===== src/rtl/instr_fetch_unit.sv =====
// Instruction-fetch stage: owns the PC, fetches one word per instruction over a
// req/ack handshake and selects the next PC. Optional trap macro: IFETCH_MISALIGN_TRAP_EN.
module instr_fetch_unit #(
    parameter logic [31:0] RESET_PC = 32'h0000_0000,
    parameter int          CNT_W    = 32
) (
    input  logic             clk,
    input  logic             rst,
    output logic             imem_req,
    output logic [31:0]      imem_addr,
    input  logic             imem_ack,
    input  logic [31:0]      imem_rdata,
    output logic [31:0]      instr,
    output logic             instr_valid,
    input  logic             retire,
    input  logic             jump,
    input  logic             branch,
    input  logic             nequal,
    input  logic             jr,
    input  logic             alu_zero,
    input  logic [31:0]      jr_target,
    output logic [31:0]      pc,
    output logic [31:0]      pc_plus4,
    output logic [CNT_W-1:0] retired_cnt,
    output logic             fetch_err
);

`ifdef IFETCH_MISALIGN_TRAP_EN
    typedef enum logic [1:0] {
        IDLE  = 2'b00,
        FETCH = 2'b01,
        EXEC  = 2'b10,
        HALT  = 2'b11
    } state_t;
`else
    typedef enum logic [1:0] {
        IDLE  = 2'b00,
        FETCH = 2'b01,
        EXEC  = 2'b10
    } state_t;
`endif

    state_t             state_r;
    state_t             state_next_s;
    logic [31:0]        pc_r;
    logic [31:0]        instr_r;
    logic               imem_req_r;
    logic               instr_valid_r;
    logic [CNT_W-1:0]   cnt_r;
    logic [31:0]        pc_plus4_s;
    logic [31:0]        branch_off_s;
    logic [31:0]        target_raw_s;
    logic [31:0]        next_pc_s;
    logic               trap_s;
    logic               advance_s;

    assign pc_plus4_s   = pc_r + 32'd4;
    assign branch_off_s = {{14{instr_r[15]}}, instr_r[15:0], 2'b00};
    assign advance_s    = (state_r == EXEC) && retire;

    // Next-PC selection in decoder priority order: jr, jump, taken branch, sequential.
    always_comb begin
        target_raw_s = pc_plus4_s;
        if (jr) begin
            target_raw_s = jr_target;
        end else if (jump) begin
            target_raw_s = {pc_plus4_s[31:28], instr_r[25:0], 2'b00};
        end else if (branch && (alu_zero ^ nequal)) begin
            target_raw_s = pc_plus4_s + branch_off_s;
        end else begin
            target_raw_s = pc_plus4_s;
        end
    end

`ifdef IFETCH_MISALIGN_TRAP_EN
    assign next_pc_s = target_raw_s;
    assign trap_s    = (target_raw_s[1:0] != 2'b00);
`else
    // Misaligned targets are silently realigned to the word boundary.
    assign next_pc_s = target_raw_s & 32'hFFFF_FFFC;
    assign trap_s    = 1'b0;
`endif

    // Next-state logic of the fetch FSM.
    always_comb begin
        state_next_s = state_r;
        case (state_r)
            IDLE: begin
                state_next_s = FETCH;
            end
            FETCH: begin
                if (imem_ack) begin
                    state_next_s = EXEC;
                end else begin
                    state_next_s = FETCH;
                end
            end
            EXEC: begin
                if (retire) begin
`ifdef IFETCH_MISALIGN_TRAP_EN
                    if (trap_s) begin
                        state_next_s = HALT;
                    end else begin
                        state_next_s = FETCH;
                    end
`else
                    state_next_s = FETCH;
`endif
                end else begin
                    state_next_s = EXEC;
                end
            end
`ifdef IFETCH_MISALIGN_TRAP_EN
            HALT: begin
                state_next_s = HALT;
            end
`endif
            default: begin
                state_next_s = IDLE;
            end
        endcase
    end

    // State register and registered handshake outputs.
    always_ff @(posedge clk or posedge rst) begin
        if (rst) begin
            state_r       <= IDLE;
            imem_req_r    <= 1'b0;
            instr_valid_r <= 1'b0;
        end else begin
            state_r       <= state_next_s;
            imem_req_r    <= (state_next_s == FETCH);
`ifdef IFETCH_MISALIGN_TRAP_EN
            instr_valid_r <= (state_next_s == EXEC) || (state_next_s == HALT);
`else
            instr_valid_r <= (state_next_s == EXEC);
`endif
        end
    end

    // Instruction capture, PC advance and retire counting.
    always_ff @(posedge clk or posedge rst) begin
        if (rst) begin
            pc_r    <= RESET_PC;
            instr_r <= 32'h0000_0000;
            cnt_r   <= '0;
        end else begin
            if ((state_r == FETCH) && imem_ack) begin
                instr_r <= imem_rdata;
            end
            if (advance_s) begin
                cnt_r <= cnt_r + CNT_W'(1);
                if (!trap_s) begin
                    pc_r <= next_pc_s;
                end
            end
        end
    end

`ifdef IFETCH_MISALIGN_TRAP_EN
    logic fetch_err_r;

    // Sticky trap flag; only reset leaves HALT.
    always_ff @(posedge clk or posedge rst) begin
        if (rst) begin
            fetch_err_r <= 1'b0;
        end else begin
            fetch_err_r <= (state_next_s == HALT);
        end
    end

    assign fetch_err = fetch_err_r;
`else
    assign fetch_err = 1'b0;
`endif

    assign imem_req    = imem_req_r;
    assign imem_addr   = pc_r;
    assign instr       = instr_r;
    assign instr_valid = instr_valid_r;
    assign pc          = pc_r;
    assign pc_plus4    = pc_plus4_s;
    assign retired_cnt = cnt_r;

endmodule


===== config.mk =====
export PLATFORM = ihp-sg13g2
export DESIGN_NAME = instr_fetch_unit
export DESIGN_NICKNAME = d
export VERILOG_FILES = /design/src/rtl/instr_fetch_unit.sv
export SDC_FILE = /design/constraint.sdc
export NUM_CORES = 1
export LEC_CHECK = 0
export ABC_CLOCK_PERIOD_IN_PS = 3600
export BUFFER_PORTS_ARGS = -buffer_cell sg13g2_buf_4
export CORE_MARGIN = 20
export CORE_UTILIZATION = 30
export DETAILED_ROUTE_END_ITERATION = 12
export PLACE_DENSITY = 0.54
export SETUP_SLACK_MARGIN = 0.02
export SYNTH_ARGS = -nofsm -noshare
export SYNTH_HDL_FRONTEND = slang
export SYNTH_SLANG_ARGS = --single-unit

===== constraint.sdc =====
create_clock -name clk -period 3.6 [get_ports clk]
set_input_delay 0.36 -clock clk [delete_from_list [all_inputs] [get_ports clk]]
set_output_delay 0.36 -clock clk [all_outputs]
set_load 0.02 [all_outputs]

==> impl_metrics.csv, run 1 <==
group,metric,value,unit
status,status,"finished, violations left",
status,violations,"max-fanout violations",
global_routing,grt_max_degree,17,
floorplanning,die_area,0.0616,mm²
placed_design,io_buffers,226,
sta,fmax,0.307,GHz
worst_setup_path,critical_path_class,"reg2reg",
yosys,synth_warnings,1,
global_routing,overflow,0,
sta,postLayoutSetupSlackWorst,0.347,ns
yosys,synth_largest_area_cell,"dfrbpq_1",
worst_setup_path,slowest_delay,0.30,ns
cts,ctsHoldBuffers,0,
finish,nets,1200,
sta,setup_violations,0,
global_routing,antenna_found_initial,0,
floorplanning,rows,54,
sta,slew_viol_final,0,
sta,tightest_slew,0.401,ns
cts,clk_latency,0.30,ns
cts,clockRootBuffer,"buf_8",
sta,min_period,3.25,ns
worst_setup_path,cp_common_cell,"a221oi_1",
detailed_routing,drtPass1Iterations,4,
job,cap_violations,0,
sta,skew,0.0138,ns
finish,area_growth,28.0,%
finish,drive_gt1_frac,0.226,
power,peakVddDrop,9.17,mV
floorplanning,die_width,248,µm
cts,cts_made_buffers,17,
floorplanning,core-area,0.0424,mm²
cts,clockBufferDepth,2,
yosys,synth_top_area_frac,0.362,
worst_setup_path,crit_path_top_delay_cell,"a221oi_1",
global_routing,grt_pass1_vias,7099,
sta,relSlewSlack,0.840,
worst_setup_path,worstPathArrival,3.42,ns
floorplanning,start_util,0.306,
detailed_routing,via_per_inst,6.06,
yosys,synth_seq_cells,96,
placed_design,place_ws,0.214,ns
finish,diodes,0,
worst_setup_path,worstRegToRegCells,17,
detailed_routing,routed_wl,35600,µm
worst_setup_path,crit_chain,"buf_1 -> inv_1 -> a221oi_1 -> a21o_1 -> nand3_1 -> a221oi_1 -> a221oi_1 -> buf_2 -> a221oi_1 -> a221oi_1 -> buf_1 -> buf_1 -> a22oi_1 -> nand3_1 -> mux2_1 -> a221oi_1 -> a22oi_1",
hold_path,whs_path_depth,2,
worst_setup_path,cpLargestDelayFamily,"compound AO/OA/AOI/OAI gates",
cts,cts_resized,0,
yosys,synthFlopType,"dfrbpq_1",
power,power_per_cell_area,380,mW/mm²
cts,cts.htree.levels,4,
power,leakage,1710,nW
detailed_routing,wl_per_cell,31.7,µm
cts,cts_tree,"built",
yosys,syn_avg_cell_area,14.3,µm²
sta,finalCritPeriodShare,0.904,
global_routing,grt_pass1_wl,52600,µm
cts,clk_pin_slew,0.03,ns
yosys,syn_area,0.0130,mm²
placed_design,gp_congestion,0.577,
placed_design,dp_hpwl,29300,µm
floorplanning,io_pins,236,
detailed_routing,drt_iter0_drc,316,
yosys,yosysSeqAreaShare,0.362,
sta,timing_hold_violations_final,0,
worst_setup_path,cp_max_fo,8,
worst_setup_path,crit_path_end_kind,"flop",
yosys,syn-instance-count,909,
sta,drv_fanout,1,
worst_setup_path,crit_required,3.76,ns
detailed_routing,drcViolationCount,0,
hold_path,hold_class,"in2reg",
yosys,synth_cell_types,37,
cts,cts_setup_buffers,0,
worst_setup_path,path_buf_inv,5,
cts,clock-sinks,96,
detailed_routing,ant_nets,0,
worst_setup_path,path_depth,17,
floorplanning,taps,0,
global_routing,globalRouteTotalUtil,0.0758,
floorplanning,die_h,248,µm
yosys,yosys-top-cells-area,"dfrbpq_1 (36%), mux2_1 (8.0%), xnor2_1 (5.8%)",
detailed_routing,dr_total_vias,6817,
sta,rsz0062_at_grt,"no",
worst_setup_path,start_kind,"flop",
sta,setup-tns-final,0,ns
## power breakdown
part,internal (mW),total (mW),switching (mW)
clock,0.665,1.01,0.343
sequential,1.93,2.28,0.349
combinational,1.42,3.03,1.61
## logic make-up (layout without fill, tap and decap cells)
logic type / after synthesis / count (layout) / share of synthesized area
xor+xnor: 76 / 76 / 0.0849
simple gates: 318 / 318 / 0.222
compound gates: 194 / 194 / 0.149
flops: 96 / 96 / 0.362
mux: 57 / 57 / 0.0796
buf+inv: 167 / 377 / 0.102
other cells: 1 / 7 / 0.000559
## worst paths after layout
check / startpoint / end / slack (ns)
worst max-delay path: imem_addr[4] / imem_addr[25] / 0.35
min in group asynchronous: rst / retired_cnt[17] / 0.49
worst min-delay path: imem_rdata[28] / instr[28] / 0.25
max in group asynchronous: rst / instr[25] / 2.33
worst max register to register: imem_addr[4] / imem_addr[25] / 0.35
worst min register to register: retired_cnt[31] / retired_cnt[31] / 0.28
## area by class of cell
cell class / count / area, µm²
fill: 2748 / 25800
multi-input combinational: 645 / 6960
sequential: 96 / 4700
timing repair buffer: 311 / 3900
clock buffer: 17 / 749
inverter: 49 / 269
tie: 7 / 50.8
## registers in the layout, indices dropped and copies added (netlist names)
| name | flops |
|---|---|
| state_r | 1 |
| instr_valid | 1 |
| imem_addr | 30 |
| instr | 32 |
| retired_cnt | 32 |
## placed cells by master (no fill, tap or decap), types with 25 or more instances in the layout
master	netlist	final
dfrbpq_1	96	96
a22oi_1	28	28
nand3_1	35	35
buf_4	6	226
a21oi_1	57	57
mux2_1	57	57
o21ai_1	83	83
nand2_1	81	81
nor3_1	25	25
nor2_1	64	64
inv_1	48	48
buf_1	91	84
xnor2_1	52	52
## synth_stat cells, types with 6 or more instances
cell	instances
dfrbpq_1	96
buf_1	91
o21ai_1	83
nand2_1	81
nor2_1	64
a21oi_1	57
mux2_1	57
xnor2_1	52
inv_1	48
nand3_1	35
a22oi_1	28
nor3_1	25
xor2_1	24
a221oi_1	18
and2_1	18
and3_1	16
nand4_1	16
buf_2	13
nand2b_1	13
nand3b_1	9
or2_1	9
buf_8	8
and4_1	7
a21o_1	6
buf_4	6
nor4_1	6
or3_1	6
## through the flow
| step | instance area (µm²) | power [mW] | hold slack, ns | utilization | std cells |
|---|---|---|---|---|---|
| after global placement | 15900 | 5.30 | 0.274 | 0.374 | 1104 |
| final | 16600 | 6.32 | 0.249 | 0.392 | 1125 |
| after CTS | 16600 | 6.36 | 0.218 | 0.391 | 1121 |
| after global routing | 16600 | 6.70 | 0.201 | 0.392 | 1125 |
| after detailed placement | 15900 | 5.32 | 0.278 | 0.374 | 1104 |
| after floorplan | 13000 | 4.21 | 0.320 | - | 915 |
## routing by layer
layer	global-route usage	vias to the layer above	wire length, µm
Metal1	-	3581	-
Metal2	0.177	3137	17900
Metal3	0.130	99	17100
Metal4	0	0	680
Metal5	0	-	0
Note: power is estimated with default switching activity, not from simulation.
==> run 2: changes to the inputs <==
- ABC_AREA: not set -> 1
- PLACE_DENSITY: 0.54 -> 0.55
==> impl_metrics.csv, run 2 <==
group,metric,value,unit
floorplanning,die_width,237,µm
sta,rsz0062_at_grt,"yes",
global_routing,grt_pass1_vias,6558,
power,peakVddDrop,11.0,mV
sta,timing_hold_violations_final,0,
placed_design,io_buffers,226,
status,violations,"max-fanout violations",
hold_path,hold_class,"in2reg",
yosys,synth_top_area_frac,0.406,
cts,clk_latency,0.31,ns
job,cap_violations,0,
yosys,synth_seq_cells,96,
worst_setup_path,cp_common_cell,"nand3_1",
finish,mostFrequentLayoutCells,"buf_4 (225), inv_1 (109), nand2_1 (106)",
finish,mostFrequentLayoutCell,"buf_4",
global_routing,grt_pass1_wl,46800,µm
yosys,yosys-top-cells-area,"dfrbpq_1 (41%), nand2_1 (7.3%), xnor2_1 (6.6%)",
yosys,syn_area,0.0116,mm²
sta,skew,0.0130,ns
detailed_routing,wl_metal2,17000,µm
sta,setup-tns-final,0,ns
detailed_routing,via_per_inst,5.54,
power,p_seq_frac,0.345,
worst_setup_path,worstPathArrival,3.56,ns
hold_path,whs_path_depth,2,
yosys,synth_cell_types,33,
status,status,"finished, violations left",
power,power_per_cell_area,399,mW/mm²
global_routing,globalRouteTotalUtil,0.0749,
finish,seq_area,0.00471,mm²
worst_setup_path,start_kind,"flop",
floorplanning,io_pins,236,
sta,relSlewSlack,0.887,
cts,cts.htree.levels,4,
floorplanning,die_h,237,µm
worst_setup_path,worst_r2r_startpoint,"imem_addr[2]",
yosys,synth_commonest_cells,"nand2_1 (116), inv_1 (111), nor2_1 (102), dfrbpq_1 (96), a21oi_1 (82)",
placed_design,placed_area,0.0148,mm²
placed_design,gp_congestion,0.550,
detailed_routing,wl_per_cell,28.0,µm
detailed_routing,wl_metal3,14600,µm
placed_design,place_ws,0.0126,ns
worst_setup_path,crit_path_end_kind,"flop",
detailed_routing,drcViolationCount,0,
hold_path,hp-start,"retire",
floorplanning,start_util,0.306,
worst_setup_path,slowest_delay,0.18,ns
finish,num-fill-cells,2435,
sta,setup_violations,0,
detailed_routing,wl_metal4,494,µm
finish,final_area,0.0158,mm²
yosys,synth_warnings,1,
yosys,synth_largest_area_cell,"dfrbpq_1",
worst_setup_path,r2r_slack,0.24,ns
sta,min_period,3.36,ns
worst_setup_path,crit_required,3.79,ns
finish,diodes,0,
finish,area_growth,36.3,%
sta,tightest_slew,0.283,ns
detailed_routing,ant_nets,0,
sta,drv_fanout,1,
sta,slew_viol_final,0,
floorplanning,rows,51,
worst_setup_path,rr_endpoint,"imem_addr[31]",
sta,postLayoutSetupSlackWorst,0.235,ns
worst_setup_path,cp_max_fo,4,
yosys,syn_avg_cell_area,13.3,µm²
power,pwr-share-clk,0.158,
sta,finalCritPeriodShare,0.935,
power,pwr-share-comb,0.496,
placed_design,dp_hpwl,26800,µm
detailed_routing,dr_total_vias,6351,
worst_setup_path,crit_path_top_delay_cell,"dfrbpq_1",
yosys,yosysMostFrequentCell,"nand2_1",
floorplanning,die_area,0.0560,mm²
detailed_routing,drtPass1Iterations,4,
finish,drive_gt1_frac,0.249,
worst_setup_path,critical_path_class,"reg2reg",
detailed_routing,drt_iter0_drc,194,
power,power,6.31,mW
power,swShare,0.367,
cts,cts_tree,"built",
cts,clock-sinks,96,
floorplanning,taps,0,
power,intPower,3.99,mW
sta,fmax,0.297,GHz
floorplanning,core-area,0.0378,mm²
cts,clockBufferDepth,2,
worst_setup_path,worstRegToRegCells,31,
cts,clockRootBuffer,"buf_8",
yosys,syn-instance-count,874,
finish,multi_input_area,0.00567,mm²
cts,ctsHoldBuffers,0,
cts,clk_pin_slew,0.03,ns
hold_path,min_to,"instr_valid",
power,leakage,1480,nW
yosys,yosysSeqAreaShare,0.406,
detailed_routing,routed_wl,32100,µm
power,power_switching,2.32,mW
global_routing,grt_max_degree,17,
global_routing,overflow,0,
cts,cts_made_buffers,17,
finish,nets,1222,
yosys,synthFlopType,"dfrbpq_1",
global_routing,antenna_found_initial,0,
## run 2: cell count changes in the layout (fill, tap and decap cells not counted), moves of 17 or more
cell | previous run | this run
nand2_1 | 81 | 106
nor3_1 | 25 | 5
nor2_1 | 64 | 102
nand2_2 | 0 | 17
inv_1 | 48 | 109
mux2_1 | 57 | 13
a21oi_1 | 57 | 81
## run 2: worst max path at each step
stage / start / endpoint / slack [ns] / cells after the start
final: imem_addr[2] / imem_addr[31] / 0.24 / 31
after global routing: imem_addr[2] / imem_addr[28] / -0.09 / 29
after floorplan: imem_addr[2] / imem_addr[31] / 0.15 / 32
after global placement: imem_addr[4] / imem_addr[31] / 0.12 / 29
after detailed placement: imem_addr[4] / imem_addr[31] / 0.01 / 30
after CTS: imem_addr[4] / pc_plus4[31] / 0.03 / 24
## run 2: metrics by stage
step                       util  cells  hold slack, ns
after global placement    0.390   1101           0.275
after floorplan               -    880           0.320
final                     0.418   1147           0.214
after CTS                 0.411   1123           0.174
after global routing      0.418   1147           0.181
after detailed placement  0.390   1101           0.278
## run 2: power groups by stage
stage / Sequential [mW] / Clock (mW) / Combinational, mW
after floorplan: 2.33 / 0 / 1.70
after global placement: 2.20 / 0 / 3.05
after detailed placement: 2.20 / 0 / 3.07
after CTS: 2.20 / 1.03 / 3.08
after global routing: 2.23 / 1.07 / 3.44
final: 2.18 / 0.999 / 3.13
## run 2: repair_timing
action	4_1_cts	5_1_grt
resized for setup	1	23
setup buffers	5	24
hold endpoints to repair	0	0
pin swaps	4	14
endpoints found under the setup margin	4	12
## run 2: logic make-up (layout without fill, tap and decap cells)
family,count (synthesis),count (layout),share of synthesized area
buffers and inverters,184,451,0.109
DFF,96,96,0.406
xor gates and xnor gates,66,66,0.0826
muxes,13,13,0.0203
and+or+nand+nor,339,339,0.240
other,1,7,0.000626
AOI/OAI and AO/OA,175,175,0.142
## run 2: final cells by class
class	instances	share of cell area
multi-input combinational	593	0.359
timing repair buffer	321	0.253
clock buffer	17	0.0474
tie	7	0.00321
sequential	96	0.298
inverter	113	0.0398
## run 2: metal layers
layer / track usage / vias up / part of all wire
Metal2: 0.181 / 2877 / 0.53
Metal1: - / 3387 / -
Metal4: 0 / 0 / 0.015
Metal3: 0.124 / 87 / 0.46
Metal5: 0 / - / 0
## run 2: worst max-delay path: cells and delay by family, from the launching register on
kind	cells	cell delay (ns)
and+or+nand+nor	25	2.45
DFF	1	0.18
buffers and inverters	4	0.30
xor gates and xnor gates	2	0.33
==> run 3: changes to the inputs <==
- ABC_CLOCK_PERIOD_IN_PS: 3600 -> 2700
- PLACE_DENSITY: 0.55 -> 0.57
- clock period: 3.6 -> 2.7 ns (I/O delays scaled with it)
==> impl_metrics.csv, run 3 (same netlist as run 2, synthesis figures left out) <==
group,metric,value,unit
cts,cts.htree.levels,4,
worst_setup_path,critical_path_class,"reg2reg",
sta,fmax,0.317,GHz
floorplanning,start_util,0.306,
finish,area_growth,55.2,%
detailed_routing,drtPass1Iterations,4,
finish,nets,1475,
worst_setup_path,path_buf_inv,25,
detailed_routing,top_layer,"Metal4",
power,pwr-share-clk,0.136,
placed_design,dp_hpwl,28000,µm
status,status,"finished, violations left",
detailed_routing,routed_wl,35800,µm
finish,mostFrequentLayoutCells,"buf_1 (310), buf_4 (220), inv_1 (104)",
cts,clk_latency,0.30,ns
worst_setup_path,worstPathArrival,3.33,ns
worst_setup_path,cpLargestDelayFamily,"buffers and inverters",
detailed_routing,wl_metal2,19400,µm
status,violations,"max-fanout violations, negative setup slack",
power,intPower,6.29,mW
sta,rsz0062_at_grt,"yes",
power,power_switching,3.70,mW
worst_setup_path,crit_path_top_delay_cell,"dfrbpq_1",
detailed_routing,wl_per_cell,25.5,µm
sta,relSlewSlack,0.855,
global_routing,grt_pass1_vias,7472,
floorplanning,die_area,0.0560,mm²
global_routing,grt_pass1_wl,52700,µm
worst_setup_path,cp_common_cell,"buf_1",
sta,slew_viol_final,0,
detailed_routing,wl_metal3,15300,µm
finish,stdcell_count,1400,
worst_setup_path,start_kind,"flop",
cts,clock-sinks,96,
finish,final_core_util,0.476,
sta,tightest_slew,0.364,ns
floorplanning,io_pins,236,
floorplanning,die_width,237,µm
job,cap_violations,0,
hold_path,hold_class,"in2reg",
sta,min_period,3.15,ns
power,power_per_cell_area,555,mW/mm²
power,p_seq_frac,0.290,
power,pwr-share-comb,0.574,
floorplanning,die_h,237,µm
finish,mostFrequentLayoutCell,"buf_1",
worst_setup_path,crit_path_end_kind,"flop",
cts,cts_tree,"built",
global_routing,antenna_found_initial,0,
placed_design,io_buffers,226,
power,swShare,0.370,
detailed_routing,wl_metal4,1070,µm
global_routing,globalRouteTotalUtil,0.0834,
worst_setup_path,cp_max_fo,4,
sta,postLayoutSetupSlackWorst,-0.452,ns
sta,whs,0.129,ns
placed_design,gp_congestion,0.551,
detailed_routing,dr_total_vias,7390,
detailed_routing,via_per_inst,5.28,
worst_setup_path,crit_required,2.87,ns
placed_design,place_ws,-0.342,ns
placed_design,placed_area,0.0159,mm²
finish,final_area,0.0180,mm²
floorplanning,rows,51,
power,leakage,1370,nW
floorplanning,core-area,0.0378,mm²
finish,diodes,0,
global_routing,overflow,0,
sta,finalCritPeriodShare,1.17,
worst_setup_path,slowest_delay,0.18,ns
cts,clockBufferDepth,2,
sta,timing_hold_violations_final,0,
placed_design,dp_cells,1256,
detailed_routing,ant_nets,0,
sta,skew,0.00357,ns
power,peakVddDrop,10.4,mV
sta,drv_fanout,1,
finish,drive_gt1_frac,0.259,
cts,ctsHoldBuffers,0,
cts,clk_pin_slew,0.03,ns
cts,cts_made_buffers,17,
detailed_routing,drcViolationCount,0,
cts,clockRootBuffer,"buf_8",
sta,setup_violations,25,
floorplanning,taps,0,
global_routing,grt_max_degree,17,
detailed_routing,drt_iter0_drc,426,
[run 3: power groups by stage]
stage	sequential, mW	combinational (mW)	clock [mW]
floorplan	3.11	2.28	0
global route	2.96	6.25	1.44
global placement	2.91	4.64	0
finish	2.90	5.73	1.36
CTS	2.91	5.37	1.38
detailed placement	2.92	4.67	0
[run 3: worst register-to-register path, delay by kind of cell (launching register included)]
family / cells / stage delay (ns)
AND/OR/NAND/NOR: 5 / 0.47
AO/OA/AOI/OAI: 6 / 0.48
flip-flops: 1 / 0.18
XOR/XNOR: 1 / 0.11
buffers and inverters: 25 / 1.80
[run 3: final timing paths]
path	startpoint	end	slack, ns	cells after the start
hold reg to reg	retired_cnt[31]	retired_cnt[31]	0.29	1
setup reg to reg	imem_addr[3]	imem_addr[10]	-0.45	37
setup / recovery	imem_addr[3]	imem_addr[10]	-0.45	37
min in group asynchronous	rst	imem_addr[31]	0.35	2
hold / removal	retire	instr_valid	0.13	2
max in group asynchronous	rst	imem_addr[15]	1.71	5
[run 3: layout make-up]
type,instances,area (µm²)
Fill cell,2308,19800
Timing Repair Buffer,574,6020
Multi-Input combinational cell,593,5840
Sequential cell,96,4700
Clock buffer,17,749
Inverter,113,639
Tie cell,7,50.8
[run 3: what timing repair did]
item / in CTS / in global routing
resized for setup: 33 / 66
setup endpoints to repair: 22 / 34
pin swaps: 14 / 19
setup buffers: 163 / 26
[run 3: stage by stage]
stage / TNS [ns] / power, mW
after floorplan: -6.49 / 5.39
after global placement: -2.22 / 7.55
after detailed placement: -3.28 / 7.59
after CTS: -6.30 / 9.66
after global routing: -14.65 / 10.6
final: -7.57 / 9.99
[run 3: per-layer routing]
layer,global-route usage,vias to the layer above
Metal1,-,3893
Metal2,0.211,3331
Metal3,0.130,166
Metal4,0.00180,0
Metal5,0,-
